$ cat src/rtl/cluster_frame_scheduler_pkg.sv
// Shared constants, header layout, frame record and helpers for the cluster frame scheduler.
package cluster_frame_scheduler_pkg;

  localparam int MXCLUSTERS = 8;
  localparam int MXCLBITS   = 14;
  localparam int MXCNTBITS  = 11;
  localparam int BXMAX      = 3563;
  localparam int BXBITS     = 12;
  localparam int NSBITS     = 4;
  localparam int IDXBITS    = $clog2(MXCLUSTERS);

  localparam int HDR_OVF_BIT   = 13;
  localparam int HDR_NSENT_LSB = 9;
  localparam int HDR_BX_BITS   = 9;

  typedef enum logic [1:0] {
    ST_IDLE = 2'd0,
    ST_HDR  = 2'd1,
    ST_CLU  = 2'd2
  } state_t;

  typedef struct packed {
    logic [BXBITS-1:0]              bx;
    logic                           overflow;
    logic [NSBITS-1:0]              nsent;
    logic [MXCLUSTERS*MXCLBITS-1:0] clusters;
  } frame_t;

  function automatic logic [NSBITS-1:0] clamp_nsent(input logic [MXCNTBITS-1:0] c);
    if (c > MXCNTBITS'(MXCLUSTERS)) return NSBITS'(MXCLUSTERS);
    return c[NSBITS-1:0];
  endfunction

  function automatic logic [MXCLBITS-1:0] make_header(
    input logic                   ovf,
    input logic [NSBITS-1:0]      nsent,
    input logic [HDR_BX_BITS-1:0] bx9
  );
    logic [MXCLBITS-1:0] h;
    h = '0;
    h[HDR_OVF_BIT]                 = ovf;
    h[HDR_NSENT_LSB +: NSBITS]     = nsent;
    h[HDR_BX_BITS-1:0]             = bx9;
    return h;
  endfunction

endpackage

$ cat src/rtl/cluster_frame_scheduler_if.sv
// Output link: a word moves when link_valid && link_ready on a clock edge; while valid is high and
// ready is low the source holds link_data/link_frame stable and keeps valid asserted.
interface cluster_frame_scheduler_if;
  import cluster_frame_scheduler_pkg::*;

  logic [MXCLBITS-1:0] link_data;
  logic                link_valid;
  logic                link_frame;
  logic                link_ready;

  modport master (output link_data, output link_valid, output link_frame, input link_ready);
  modport slave  (input link_data, input link_valid, input link_frame, output link_ready);
endinterface

$ cat src/rtl/cluster_frame_scheduler_buffer.sv
// Two-slot ping-pong frame store: in-order write/read pointers, occupancy flags and a read-word mux.
module cluster_frame_scheduler_buffer
  import cluster_frame_scheduler_pkg::*;
(
  input  logic                clk,
  input  logic                rst_n,
  input  logic                wr_req,
  input  frame_t              wr_frame,
  input  logic                rel,
  input  logic                rd_hdr,
  input  logic [IDXBITS-1:0]  rd_idx,
  output logic                wr_accept,
  output logic                head_valid_next,
  output logic [NSBITS-1:0]   rd_nsent,
  output logic [MXCLBITS-1:0] rd_word
);

  frame_t     slot_q [2];
  logic [1:0] occ_q;
  logic [1:0] occ_next;
  logic       wr_ptr;
  logic       rd_ptr;
  logic       rd_ptr_next;
  frame_t     head;
  logic [MXCLUSTERS-1:0][MXCLBITS-1:0] head_words;

  // With both slots full the pointers coincide, so a same-cycle release frees exactly the write slot.
  assign wr_accept = wr_req && (!occ_q[wr_ptr] || (rel && (rd_ptr == wr_ptr)));

  always_comb begin
    occ_next = occ_q;
    if (rel)       occ_next[rd_ptr] = 1'b0;
    if (wr_accept) occ_next[wr_ptr] = 1'b1;
  end

  assign rd_ptr_next     = rel ? ~rd_ptr : rd_ptr;
  assign head_valid_next = occ_next[rd_ptr_next];

  always_ff @(posedge clk or negedge rst_n) begin
    if (!rst_n) begin
      slot_q[0] <= '0;
      slot_q[1] <= '0;
      occ_q     <= '0;
      wr_ptr    <= 1'b0;
      rd_ptr    <= 1'b0;
    end else begin
      if (wr_accept) begin
        slot_q[wr_ptr] <= wr_frame;
        wr_ptr         <= ~wr_ptr;
      end
      occ_q  <= occ_next;
      rd_ptr <= rd_ptr_next;
    end
  end

  assign head       = slot_q[rd_ptr];
  assign head_words = head.clusters;
  assign rd_nsent   = head.nsent;

  always_comb begin
    rd_word = head_words[rd_idx];
    if (rd_hdr) rd_word = make_header(head.overflow, head.nsent, head.bx[HDR_BX_BITS-1:0]);
  end

endmodule

$ cat src/rtl/cluster_frame_scheduler.sv
// Per-BX readout scheduler: snapshots clusters into a 2-deep store and serialises header + cluster
// words onto the output link, dropping and counting BXs that find the store full.
module cluster_frame_scheduler
  import cluster_frame_scheduler_pkg::*;
(
  input  logic                           clock4x,
  input  logic                           reset_n,
  input  logic                           bc0,
  input  logic                           bx_strobe,
  input  logic [MXCNTBITS-1:0]           cnt,
  input  logic                           overflow,
  input  logic [MXCLUSTERS*MXCLBITS-1:0] clusters_in,
  cluster_frame_scheduler_if.master      link,
  output logic                           drop,
  output logic [15:0]                    drop_cnt,
  output state_t                         state_dbg
);

  logic [1:0]          rst_sync;
  logic                rst_n;
  logic [BXBITS-1:0]   bx_q;
  logic [BXBITS-1:0]   bx_next;
  frame_t              wr_frame;
  logic                wr_accept;
  logic                head_valid_next;
  logic [NSBITS-1:0]   rd_nsent;
  logic [MXCLBITS-1:0] rd_word;
  state_t              state;
  logic [IDXBITS-1:0]  idx;
  logic                valid_q;
  logic                frame_q;
  logic                accept;
  logic                last_word;
  logic                rel;

  // Reset asserts immediately but releases only after two clean clock edges.
  always_ff @(posedge clock4x or negedge reset_n) begin
    if (!reset_n) rst_sync <= 2'b00;
    else          rst_sync <= {rst_sync[0], 1'b1};
  end
  assign rst_n = rst_sync[1];

  // The frame is stamped with the BX number this strobe moves the counter to.
  assign bx_next = (bc0 || (bx_q == BXBITS'(BXMAX))) ? '0 : bx_q + 1'b1;

  always_ff @(posedge clock4x or negedge rst_n) begin
    if (!rst_n)         bx_q <= '0;
    else if (bx_strobe) bx_q <= bx_next;
  end

  always_comb begin
    wr_frame          = '0;
    wr_frame.bx       = bx_next;
    wr_frame.overflow = overflow;
    wr_frame.nsent    = clamp_nsent(cnt);
    wr_frame.clusters = clusters_in;
  end

  assign accept    = valid_q && link.link_ready;
  assign last_word = (NSBITS'(idx) + NSBITS'(1)) == rd_nsent;
  assign rel       = accept && (((state == ST_HDR) && (rd_nsent == '0)) ||
                                ((state == ST_CLU) && last_word));

  cluster_frame_scheduler_buffer u_buffer (
    .clk             (clock4x),
    .rst_n           (rst_n),
    .wr_req          (bx_strobe),
    .wr_frame        (wr_frame),
    .rel             (rel),
    .rd_hdr          (state == ST_HDR),
    .rd_idx          (idx),
    .wr_accept       (wr_accept),
    .head_valid_next (head_valid_next),
    .rd_nsent        (rd_nsent),
    .rd_word         (rd_word)
  );

  // head_valid_next already includes a capture on this edge, giving the one-cycle header latency.
  always_ff @(posedge clock4x or negedge rst_n) begin
    if (!rst_n) begin
      state   <= ST_IDLE;
      idx     <= '0;
      valid_q <= 1'b0;
      frame_q <= 1'b0;
    end else begin
      case (state)
        ST_IDLE: begin
          if (head_valid_next) begin
            state   <= ST_HDR;
            valid_q <= 1'b1;
            frame_q <= 1'b1;
          end
        end
        ST_HDR: begin
          if (accept) begin
            if (rd_nsent != '0) begin
              state   <= ST_CLU;
              idx     <= '0;
              frame_q <= 1'b0;
            end else if (!head_valid_next) begin
              state   <= ST_IDLE;
              valid_q <= 1'b0;
              frame_q <= 1'b0;
            end
          end
        end
        ST_CLU: begin
          if (accept) begin
            if (!last_word) begin
              idx <= idx + 1'b1;
            end else if (head_valid_next) begin
              state   <= ST_HDR;
              frame_q <= 1'b1;
            end else begin
              state   <= ST_IDLE;
              valid_q <= 1'b0;
            end
          end
        end
        default: begin
          state   <= ST_IDLE;
          valid_q <= 1'b0;
          frame_q <= 1'b0;
        end
      endcase
    end
  end

  always_ff @(posedge clock4x or negedge rst_n) begin
    if (!rst_n) begin
      drop     <= 1'b0;
      drop_cnt <= '0;
    end else begin
      drop <= bx_strobe && !wr_accept;
      if (bx_strobe && !wr_accept && (drop_cnt != 16'hFFFF)) drop_cnt <= drop_cnt + 1'b1;
    end
  end

  assign link.link_valid = valid_q;
  assign link.link_frame = frame_q;
  assign link.link_data  = valid_q ? rd_word : '0;
  assign state_dbg       = state;

endmodule
$ cat src/flat_wrapper.sv
// flat-port wrapper written by rule: the top's interface ports become plain ports
module cluster_frame_scheduler_flat import cluster_frame_scheduler_pkg::*;
  (clock4x, reset_n, bc0, bx_strobe, cnt, overflow, clusters_in, drop, drop_cnt, state_dbg, link_link_data, link_link_valid, link_link_frame, link_link_ready);
  cluster_frame_scheduler_if link_i ();
  input  logic clock4x;
  input  logic reset_n;
  input  logic bc0;
  input  logic bx_strobe;
  input  logic [MXCNTBITS-1:0] cnt;
  input  logic overflow;
  input  logic [MXCLUSTERS*MXCLBITS-1:0] clusters_in;
  output logic drop;
  output logic [15:0] drop_cnt;
  output state_t state_dbg;
  output wire logic [$bits(link_i.link_data)-1:0] link_link_data;
  output wire logic [$bits(link_i.link_valid)-1:0] link_link_valid;
  output wire logic [$bits(link_i.link_frame)-1:0] link_link_frame;
  input wire logic [$bits(link_i.link_ready)-1:0] link_link_ready;
  assign link_link_data = link_i.link_data;
  assign link_link_valid = link_i.link_valid;
  assign link_link_frame = link_i.link_frame;
  assign link_i.link_ready = link_link_ready;
  cluster_frame_scheduler u_core (.clock4x(clock4x), .reset_n(reset_n), .bc0(bc0), .bx_strobe(bx_strobe), .cnt(cnt), .overflow(overflow), .clusters_in(clusters_in), .link(link_i), .drop(drop), .drop_cnt(drop_cnt), .state_dbg(state_dbg));
endmodule
$ cat config.mk
export PLATFORM = ihp-sg13g2
export DESIGN_NAME = cluster_frame_scheduler_flat
export DESIGN_NICKNAME = d
export VERILOG_FILES = /design/src/rtl/cluster_frame_scheduler_pkg.sv /design/src/rtl/cluster_frame_scheduler_if.sv /design/src/rtl/cluster_frame_scheduler_buffer.sv /design/src/rtl/cluster_frame_scheduler.sv /design/src/flat_wrapper.sv
export SDC_FILE = /design/constraint.sdc
export NUM_CORES = 1
export LEC_CHECK = 0
export BUFFER_PORTS_ARGS = -buffer_cell sg13g2_buf_2
export CAP_MARGIN = 20
export CORE_MARGIN = 17
export CORE_UTILIZATION = 50
export DETAILED_ROUTE_END_ITERATION = 10
export PLACE_DENSITY = 0.72
export RECOVER_POWER = 50
export SYNTH_ARGS = -nofsm -noshare
export SYNTH_HDL_FRONTEND = slang
export SYNTH_SLANG_ARGS = --single-unit
$ cat constraint.sdc
create_clock -name clock4x -period 8.6 [get_ports clock4x]
set_input_delay 0.43 -clock clock4x [delete_from_list [all_inputs] [get_ports clock4x]]
set_output_delay 0.43 -clock clock4x [all_outputs]
set_load 0.005 [all_outputs]
==> run metrics, run 1 <==
First-pass DRT Iterations=4; clock sink count=294; period utilisation layout=36.0%; CP max FO=8; first-pass GRT wire length=73900 µm; Max Cap Viol=0; vias in the first global route=10082; H-tree Lvls=3; Clock Path Buffers=3; Slowest cell on crit path=a21oi_1; Fill cells=2501; Metal4 wire length=1180 µm; final slew viol count=0; vias per cell=6.71; chip height=262 µm; clock skew=0.00938 ns; full die area=68600 µm²; P&R area growth vs syn=12.1%; worst vdd ir=3.27 mV; layout cell share with drive strength beyond 1=13.9%; Critical Path Source Type=flip-flop; Port Buffer Count=163; power density cells=138 nW/µm²; row count=59; setup violators final=0; Rel. slew slack=82.8%; Top Metal Used=Metal5; Final #Nets=1500; sequential element share of the synthesized area=55.5%; initial antenna violation count=0; Critical Path AT=3.28 ns; main flop type after synthesis=dfrbpq_1; mapped cell area=26000 µm²; final wirelength=49000 µm; ant diodes=0; dpl hpwl=38900 µm; Ports=164; Post CTS Setup Buffer Count=0; worst setup margin=5.50 ns; run status=finished clean; Synth Register Bits=294; fmax=323 MHz; Hold Path Stages=0; # resized after CTS=0; Root Driver=buf_8; routability cong.=0.546; via count=9207; Area contributors post-synth=dfrbpq_1 55%, mux2_1 21%, mux4_1 4.1%; # DRC=0; RSZ-0062 raised after global routing=no; register clock-pin slew on the reported worst setup and hold paths=0.03 ns; n_taps=0; post-route antenna net violation count=0; Place WS=5.64 ns; wire per inst=35.7 µm; Required @ worst endpoint=8.78 ns; gr usage total=9.26%; Final Hold Violating Endpoints=0; DP Area=27100 µm²; Ys Warns=1; reg2reg path depth=13; unique cell type count in the Yosys netlist=33; Synth Area per Inst=23.4 µm²; post-route setup TNS=0 ns; post-route cell area=29100 µm²; Worst Hold Class=flip-flop to flip-flop; largest net degree at the start of global routing=9; initial core utilization=51.2%; Most Frequent Cell on Critical Path=buf_1; CP Class=flip-flop to flip-flop; 1st-iter DRT viols=412; CP Cell Sequence=buf_1 > mux2_1 > xnor2_1 > mux2_1 > and4_1 > o21ai_1 > a21oi_1 > buf_1 > buf_1 > buf_1 > buf_1 > buf_1 > mux2_1; core area=50700 µm²; P_leak=1570 nW; CP Capture Type=flip-flop; Die W=262 µm; fin crit period=3.10 ns; CTS Hold Buffers Added=0; area leader, netlist=dfrbpq_1; Least-Margin Pin Slew=0.431 ns; CTS tree=built; syn_nets=1238; Skew-Pair Late Insertion Delay=0.31 ns; top-area cell type share of the netlist area=55.5%; Worst path max stage delay=0.29 ns; routed wl Metal3=22900 µm; grt ovf=0; pins over their fanout limit=0; Mapped Cells=1109; Num CTS Buffers=46; Metal2 Wirelength=24900 µm
-- per-stage QoR --
| step | utilization (%) | cells | hold WS [ns] | total power [mW] |
|---|---|---|---|---|
| final | 57.4 | 1373 | 0.191 | 4.02 |
| after global routing | 57.4 | 1373 | 0.196 | 4.14 |
| after CTS | 57.5 | 1373 | 0.191 | 4.04 |
| after detailed placement | 53.5 | 1323 | 0.184 | 2.89 |
| after global placement | 53.5 | 1323 | 0.184 | 2.88 |
| after floorplan | - | 1109 | 0.184 | 2.76 |
-- path summary, 6_finish.rpt --
path / to / slack (ns) / from
max in group asynchronous: u_core.u_buffer.slot_q[66]$_DFFE_PN0P_ / 6.58 / u_core.rst_sync[1]$_DFF_PN0_
worst max-delay path: u_core.u_buffer.slot_q[184]$_DFFE_PN0P_ / 5.50 / u_core.u_buffer.rd_ptr$_DFF_PN0_
min in group asynchronous: u_core.rst_sync[0]$_DFF_PN0_ / 0.32 / reset_n
worst max register to register: u_core.u_buffer.slot_q[184]$_DFFE_PN0P_ / 5.50 / u_core.u_buffer.rd_ptr$_DFF_PN0_
worst min register to register: u_core.rst_sync[1]$_DFF_PN0_ / 0.19 / u_core.rst_sync[0]$_DFF_PN0_
worst min-delay path: u_core.rst_sync[1]$_DFF_PN0_ / 0.19 / u_core.rst_sync[0]$_DFF_PN0_
-- registers in the layout, indices dropped and copies added, names as in the netlist --
name / flops
u_core.drop_cnt: 16
u_core.link.link_frame: 1
u_core.u_buffer.slot_q: 252
u_core.drop: 1
u_core.u_buffer.rd_ptr: 1
u_core.u_buffer.occ_q: 2
u_core.state_dbg: 2
u_core.idx: 3
u_core.u_buffer.wr_ptr: 1
u_core.bx_q: 12
u_core.rst_sync: 2
u_core.link.link_valid: 1
-- cell families (layout without fill, tap and decap cells) --
logic type	count (synthesis)	after routing	share of synthesized area, %
compound gates	154	154	5.78
xor+xnor	25	25	1.40
buf+inv	105	369	5.43
flops	294	294	55.5
mux	330	330	25.2
other cells	1	1	0.0279
simple gates	200	200	6.71
-- synthesized netlist by cell type, types with 4 or more instances --
library cell / instances
nand2b_1: 40
a221oi_1: 14
buf_2: 13
o21ai_1: 80
nor3_1: 11
nor2_1: 26
mux2_1: 302
nor2b_1: 4
a21o_1: 4
buf_16: 10
mux4_1: 28
buf_8: 16
xor2_1: 8
and2_1: 23
xnor2_1: 17
dfrbpq_1: 294
nand3_1: 24
nand4_1: 8
a21oi_1: 52
nand2_1: 45
inv_1: 22
buf_1: 41
nor4_1: 9
-- power breakdown --
| group | internal, mW | total [mW] | switching [mW] |
|---|---|---|---|
| logic | 0.283 | 0.446 | 0.162 |
| registers | 2.30 | 2.43 | 0.127 |
| clock network | 0.750 | 1.14 | 0.392 |
-- layout by cell type (no fill, tap or decap), types with 3 or more instances in the layout --
cell      netlist  final
nor3_1         11     11
buf_2          13    140
and2_1         23     23
nand2b_1       40     40
nor2b_1         4      4
mux4_1         28     28
nor2_1         26     26
a221oi_1       14     14
nand3_1        24     24
o21ai_1        80     80
xnor2_1        17     17
inv_1          22     22
nand2_1        45     45
or2_1           3      3
a21oi_1        52     54
and3_1          3      3
buf_16         10     40
nor4_1          9      9
xor2_1          8      8
mux2_1        302    302
nand4_1         8      8
buf_8          16      9
a21o_1          4      4
buf_1          41    157
dfrbpq_1      294    294
-- worst max-delay path: cells and delay by family (launching register included) --
kind,cells,cell delay (ns)
AOI/OAI and AO/OA,2,0.39
xor gates and xnor gates,1,0.11
buffers and inverters,6,1.43
DFF,1,0.24
muxes,3,0.59
and+or+nand+nor,1,0.21
-- cell type report --
type / instances / area (µm²) / share of cell area (%)
inverters: 22 / 120 / 0.411
repair buffers: 297 / 2410 / 8.28
flip-flops and latches: 294 / 14400 / 49.5
clock buffers: 49 / 2030 / 6.96
clock inverters: 1 / 7.26 / 0.0249
multi-input cells: 709 / 10100 / 34.8
tie cells: 1 / 7.26 / 0.0249
-- routing by layer --
metal	GRT usage [%]	vias to the layer above
Metal2	21.9	4284
Metal4	0.307	4
Metal1	-	4765
Metal5	0	-
Metal3	15.5	154
Power figures use the tool's default switching activity.
==> inputs of run 2 (changes only) <==
==> constraint.sdc (replaced) <==
create_clock -name clock4x -period 3.2 [get_ports clock4x]
set_input_delay 0.16 -clock clock4x [delete_from_list [all_inputs] [get_ports clock4x]]
set_output_delay 0.16 -clock clock4x [all_outputs]
set_load 0.005 [all_outputs]
==> run 2 against run 1 <==
Compared with the run above: design area rose by 0.31%; routed wire length rose by 1.6%; sequential power rose to 2.7 times the previous value; clock skew fell by 0.0020 ns; critical endpoint is now link_link_data[4]; clock power rose to 2.7 times the previous value; core utilization rose by 0.18 points; worst hold slack got worse by 0.16 ns.
==> run metrics, run 2 (synthesis gave the netlist of run 1 again) <==
run status=finished clean; P&R area growth vs syn=12.4%; Most Frequent Cell on Critical Path=buf_1; fmax=390 MHz; Post-Layout Cell Count=1380; pins over their fanout limit=0; Num CTS Buffers=46; Worst Hold Class=input pin to flip-flop; gr usage total=9.42%; commonest cells after routing, fill and taps aside=302 x mux2_1, 294 x dfrbpq_1, 152 x buf_1; Critical Path Source Type=flip-flop; vias in the first global route=10138; dpl cells=1329; final wirelength=49800 µm; fin crit period=2.56 ns; Root Driver=buf_8; CP max FO=8; vias per cell=6.75; Post CTS Setup Buffer Count=0; Critical Path AT=2.40 ns; 1st-iter DRT viols=458; initial antenna violation count=0; First-pass DRT Iterations=5; first-pass GRT wire length=74900 µm; final slew viol count=0; post-route cell area=29200 µm²; Final #Nets=1507; Hold Crit Start=cnt[2]; most common cell after layout, fill and taps aside=mux2_1; CTS tree=built; FF-to-FF End=u_core.u_buffer.slot_q[208]$_DFFE_PN0P_; reg2reg path depth=11; launching point of the worst reg2reg path=u_core.idx[1]$_DFFE_PN0P_; Hold Path Stages=3; chip height=262 µm; setup violators final=0; period utilisation layout=80.1%; power density cells=369 nW/µm²; Rel. slew slack=82.0%; routed wl Metal3=23100 µm; # DRC=0; kind of cell adding the most delay to the critical path=buffers and inverters; Metal4 wire length=908 µm; CP Capture Type=output pin; H-tree Lvls=3; full die area=68600 µm²; hold slack final=0.0347 ns; # resized after CTS=0; Worst R2R Setup Slack=0.87 ns; grt ovf=0; clock sink count=294; clock skew=0.00740 ns; routability cong.=0.535; post-route setup TNS=0 ns; max reg flops=252; ant diodes=0; largest net degree at the start of global routing=9; Metal2 Wirelength=25800 µm; Worst path max stage delay=0.34 ns; core area=50700 µm²; Max Cap Viol=0; CP Cell Sequence=buf_2 > buf_1 > buf_1 > buf_1 > mux2_1 > a221oi_1 > o21ai_1 > nand3_1 > a21oi_1 > buf_2; CP Class=flip-flop to output pin; initial core utilization=51.2%; wire per inst=36.1 µm; register clock-pin slew on the reported worst setup and hold paths=0.03 ns; Hold EP=u_core.u_buffer.slot_q[243]$_DFFE_PN0P_; dpl hpwl=39400 µm; WP buf/inv=5; Slowest cell on crit path=buf_1; Final Hold Violating Endpoints=0; Least-Margin Pin Slew=0.452 ns; Required @ worst endpoint=3.04 ns; RSZ-0062 raised after global routing=no; n_taps=0; post-route antenna net violation count=0; Port Buffer Count=163; DP Area=27200 µm²; Skew-Pair Late Insertion Delay=0.31 ns; Die W=262 µm; Ports=164; P_leak=1570 nW; Clock Path Buffers=3; layout cell share with drive strength beyond 1=14.8%; largest registers=u_core.u_buffer.slot_q: 252 flops, u_core.drop_cnt: 16 flops, u_core.bx_q: 12 flops; register with the most flip-flops=u_core.u_buffer.slot_q; via count=9313; row count=59; worst vdd ir=3.59 mV
-- run 2: how the worst max path moves through the flow --
| stage | end | depth (start not counted) | from | slack, ns |
|---|---|---|---|---|
| 5_1_grt | link_link_data[10] | 9 | u_core.idx[0]$_DFFE_PN0P_ | 0.43 |
| 6_report | link_link_data[4] | 10 | u_core.u_buffer.rd_ptr$_DFF_PN0_ | 0.64 |
| 2_1_floorplan | u_core.bx_q[0]$_DFFE_PN0P_ | 0 | u_core.rst_sync[1]$_DFF_PN0_ | 0.34 |
| 3_5_place_dp | u_core.u_buffer.slot_q[208]$_DFFE_PN0P_ | 11 | u_core.idx[1]$_DFFE_PN0P_ | 0.89 |
| 4_1_cts | link_link_data[4] | 10 | u_core.u_buffer.rd_ptr$_DFF_PN0_ | 0.59 |
| 3_3_place_gp | link_link_data[10] | 9 | u_core.idx[0]$_DFFE_PN0P_ | 0.98 |
-- run 2: final cells by class --
cell class,count,area [µm²]
inverter,22,120
multi-input combinational,709,10200
clock inverter,1,7.26
sequential,294,14400
fill,2476,21500
timing repair buffer,304,2490
tie,1,7.26
clock buffer,49,2030
-- run 2: worst register-to-register path, delay by kind of cell (launching register included) --
family          cells  stage delay, ns
compound gates      2            0.33
xor+xnor            1            0.14
buf+inv             4            0.74
flops               1            0.21
mux                 1            0.20
simple gates        3            0.58
-- run 2: per-stage QoR --
step                utilization (%)  power, mW  setup slack, ns
finish                         57.6       10.8            0.637
detailed placement             53.6       7.76            0.891
floorplan                         -       7.36            0.340
CTS                            57.6       10.8            0.590
global route                   57.6       11.1            0.430
global placement               53.6       7.73            0.979
-- run 2: routing by layer --
layer / part of all wire (%) / vias to the layer above / track usage, %
Metal5: 0 / - / 0
Metal4: 1.8 / 0 / 0.0313
Metal3: 46 / 145 / 15.5
Metal2: 52 / 4391 / 22.8
Metal1: - / 4777 / -
-- run 2: power breakdown --
part           internal [mW]  switching [mW]  total [mW]
combinational          0.762           0.431        1.19
clock                   2.02            1.06        3.08
sequential              6.18           0.339        6.52
total                   8.96            1.83        10.8
-- run 2: what timing repair did --
| item | 4_1_cts | 5_1_grt |
|---|---|---|
| endpoints found under the setup margin | 0 | 0 |
| endpoints found under the hold margin | 0 | 2 |
| hold buffers | 0 | 1 |
==> inputs of run 3 (changes only) <==
--- a/config.mk
+++ b/config.mk
@@ -10,7 +10,7 @@
 export CORE_MARGIN = 17
 export CORE_UTILIZATION = 50
 export DETAILED_ROUTE_END_ITERATION = 10
-export PLACE_DENSITY = 0.72
+export PLACE_DENSITY = 0.75
 export RECOVER_POWER = 50
 export SYNTH_ARGS = -nofsm -noshare
 export SYNTH_HDL_FRONTEND = slang
==> constraint.sdc (replaced) <==
create_clock -name clock4x -period 2.3 [get_ports clock4x]
set_input_delay 0.115 -clock clock4x [delete_from_list [all_inputs] [get_ports clock4x]]
set_output_delay 0.115 -clock clock4x [all_outputs]
set_load 0.005 [all_outputs]
==> run 3 against run 2 <==
Compared with the run above: register-to-register slack got worse by 0.69 ns; combinational power increased by 51%; cell count increased by 8.3%; total power increased by 41%; routed wire length increased by 4.4%; clock-buffer cell count unchanged; clock power increased by 39%; first-iteration DRC count increased by 21%; worst hold slack got worse by 0.016 ns.
==> run metrics, run 3 (synthesis gave the netlist of run 1 again) <==
Final Hold Violating Endpoints=0; Fill cells=2315; Required @ worst endpoint=2.18 ns; # DRC=0; Critical Path Source Type=flip-flop; max reg flops=252; Root Driver=buf_8; P&R area growth vs syn=20.4%; Clock Path Buffers=3; Ports=164; P_leak=1490 nW; clock sink count=294; gr usage total=9.64%; Rel. slew slack=84.1%; CTS tree=built; post-route setup TNS=0 ns; Metal2 Wirelength=28000 µm; vias per cell=6.62; FF-to-FF End=u_core.u_buffer.slot_q[12]$_DFFE_PN0P_; launching point of the worst reg2reg path=u_core.u_buffer.rd_ptr$_DFF_PN0_; register clock-pin slew on the reported worst setup and hold paths=0.03 ns; Least-Margin Pin Slew=0.399 ns; Worst Hold Class=input pin to flip-flop; worst setup margin=0.138 ns; DP Area=27500 µm²; Die W=262 µm; initial core utilization=51.2%; grt ovf=0; chip height=262 µm; CP max FO=8; hold slack final=0.0187 ns; vias in the first global route=10406; layout cell share with drive strength beyond 1=16.1%; n_taps=0; core area=50700 µm²; Hold Path Stages=3; initial antenna violation count=0; row count=59; final slew viol count=0; full die area=68600 µm²; most common cell after layout, fill and taps aside=mux2_1; Post-Layout Cell Count=1494; largest registers=u_core.u_buffer.slot_q: 252 flops, u_core.drop_cnt: 16 flops, u_core.bx_q: 12 flops; largest net degree at the start of global routing=9; routed wl Metal3=23000 µm; run status=finished clean; First-pass DRT Iterations=4; Place WS=0.156 ns; Worst R2R Setup Slack=0.18 ns; 1st-iter DRT viols=554; dpl cells=1339; dpl hpwl=39800 µm; Skew-Pair Late Insertion Delay=0.31 ns; post-route cell area=31300 µm²; RSZ-0062 raised after global routing=no; Metal4 wire length=946 µm; register with the most flip-flops=u_core.u_buffer.slot_q; routability cong.=0.546; period utilisation layout=94.0%; pins over their fanout limit=0; Max Cap Viol=0; total power=15.2 mW; worst vdd ir=8.50 mV; Num CTS Buffers=46; fmax=462 MHz; Port Buffer Count=163; setup violators final=0; Final #Nets=1621; reg2reg path depth=9; power density cells=485 nW/µm²; clock skew=0.00942 ns; Final Core Density=61.6%; Critical Path AT=2.05 ns; commonest cells after routing, fill and taps aside=302 x mux2_1, 293 x dfrbpq_1, 158 x buf_2; final wirelength=52000 µm; first-pass GRT wire length=77100 µm; via count=9892; ant diodes=0; Hold EP=u_core.u_buffer.slot_q[113]$_DFFE_PN0P_; post-route antenna net violation count=0; wire per inst=34.8 µm; CP Class=flip-flop to output pin; Hold Crit Start=cnt[1]; H-tree Lvls=3; CP Capture Type=output pin; fin crit period=2.16 ns
==> run 3: what timing repair did <==
item,CTS,global route
endpoints found under the setup margin,11,82
setup buffers,0,1
resized for setup,7,16
endpoints found under the hold margin,145,32
hold buffers,83,21
pin swaps,0,2
==> run 3: how the worst max path moves through the flow <==
| stage | start | endpoint | slack [ns] | depth (start not counted) |
|---|---|---|---|---|
| CTS | u_core.u_buffer.rd_ptr$_DFF_PN0_ | link_link_data[9] | 0.005 | 10 |
| global placement | u_core.u_buffer.rd_ptr$_DFF_PN0_ | u_core.u_buffer.slot_q[29]$_DFFE_PN0P_ | 0.22 | 10 |
| floorplan | u_core.rst_sync[1]$_DFF_PN0_ | u_core.bx_q[0]$_DFFE_PN0P_ | -0.56 | 0 |
| detailed placement | u_core.u_buffer.rd_ptr$_DFF_PN0_ | u_core.u_buffer.slot_q[25]$_DFFE_PN0P_ | 0.16 | 10 |
| finish | u_core.idx[1]$_DFFE_PN0P_ | link_link_data[7] | 0.14 | 9 |
| global route | u_core.idx[1]$_DFFE_PN0P_ | link_link_data[1] | 0.008 | 10 |
==> run 3: final cells by class <==
class	instances	area (µm²)	share of cell area, %
timing repair buffer	418	4520	14.4
inverter	22	120	0.383
clock inverter	1	7.26	0.0232
tie	1	7.26	0.0232
sequential	294	14400	46.1
clock buffer	49	2030	6.48
multi-input combinational	709	10200	32.6
==> run 3: per-layer routing <==
layer | share of wire, % | vias up | GRT usage (%)
Metal1 | - | 5014 | -
Metal2 | 54 | 4705 | 24.1
Metal3 | 44 | 173 | 15.4
Metal4 | 1.8 | 0 | 0.0313
Metal5 | 0 | - | 0
==> run 3: critical path, cell delays in order (launching register included) <==
cell and delay (ns):
dfrbpq_1 0.25, buf_1 0.21, nor2b_1 0.15, buf_1 0.17
buf_2 0.19, a21oi_1 0.19, o21ai_1 0.14, nand3_1 0.12
a21oi_1 0.20, buf_2 0.13
==> run 3: where the power goes <==
group / internal, mW / switching [mW]
combinational: 1.16 / 0.646
sequential: 8.60 / 0.481
clock: 2.81 / 1.48
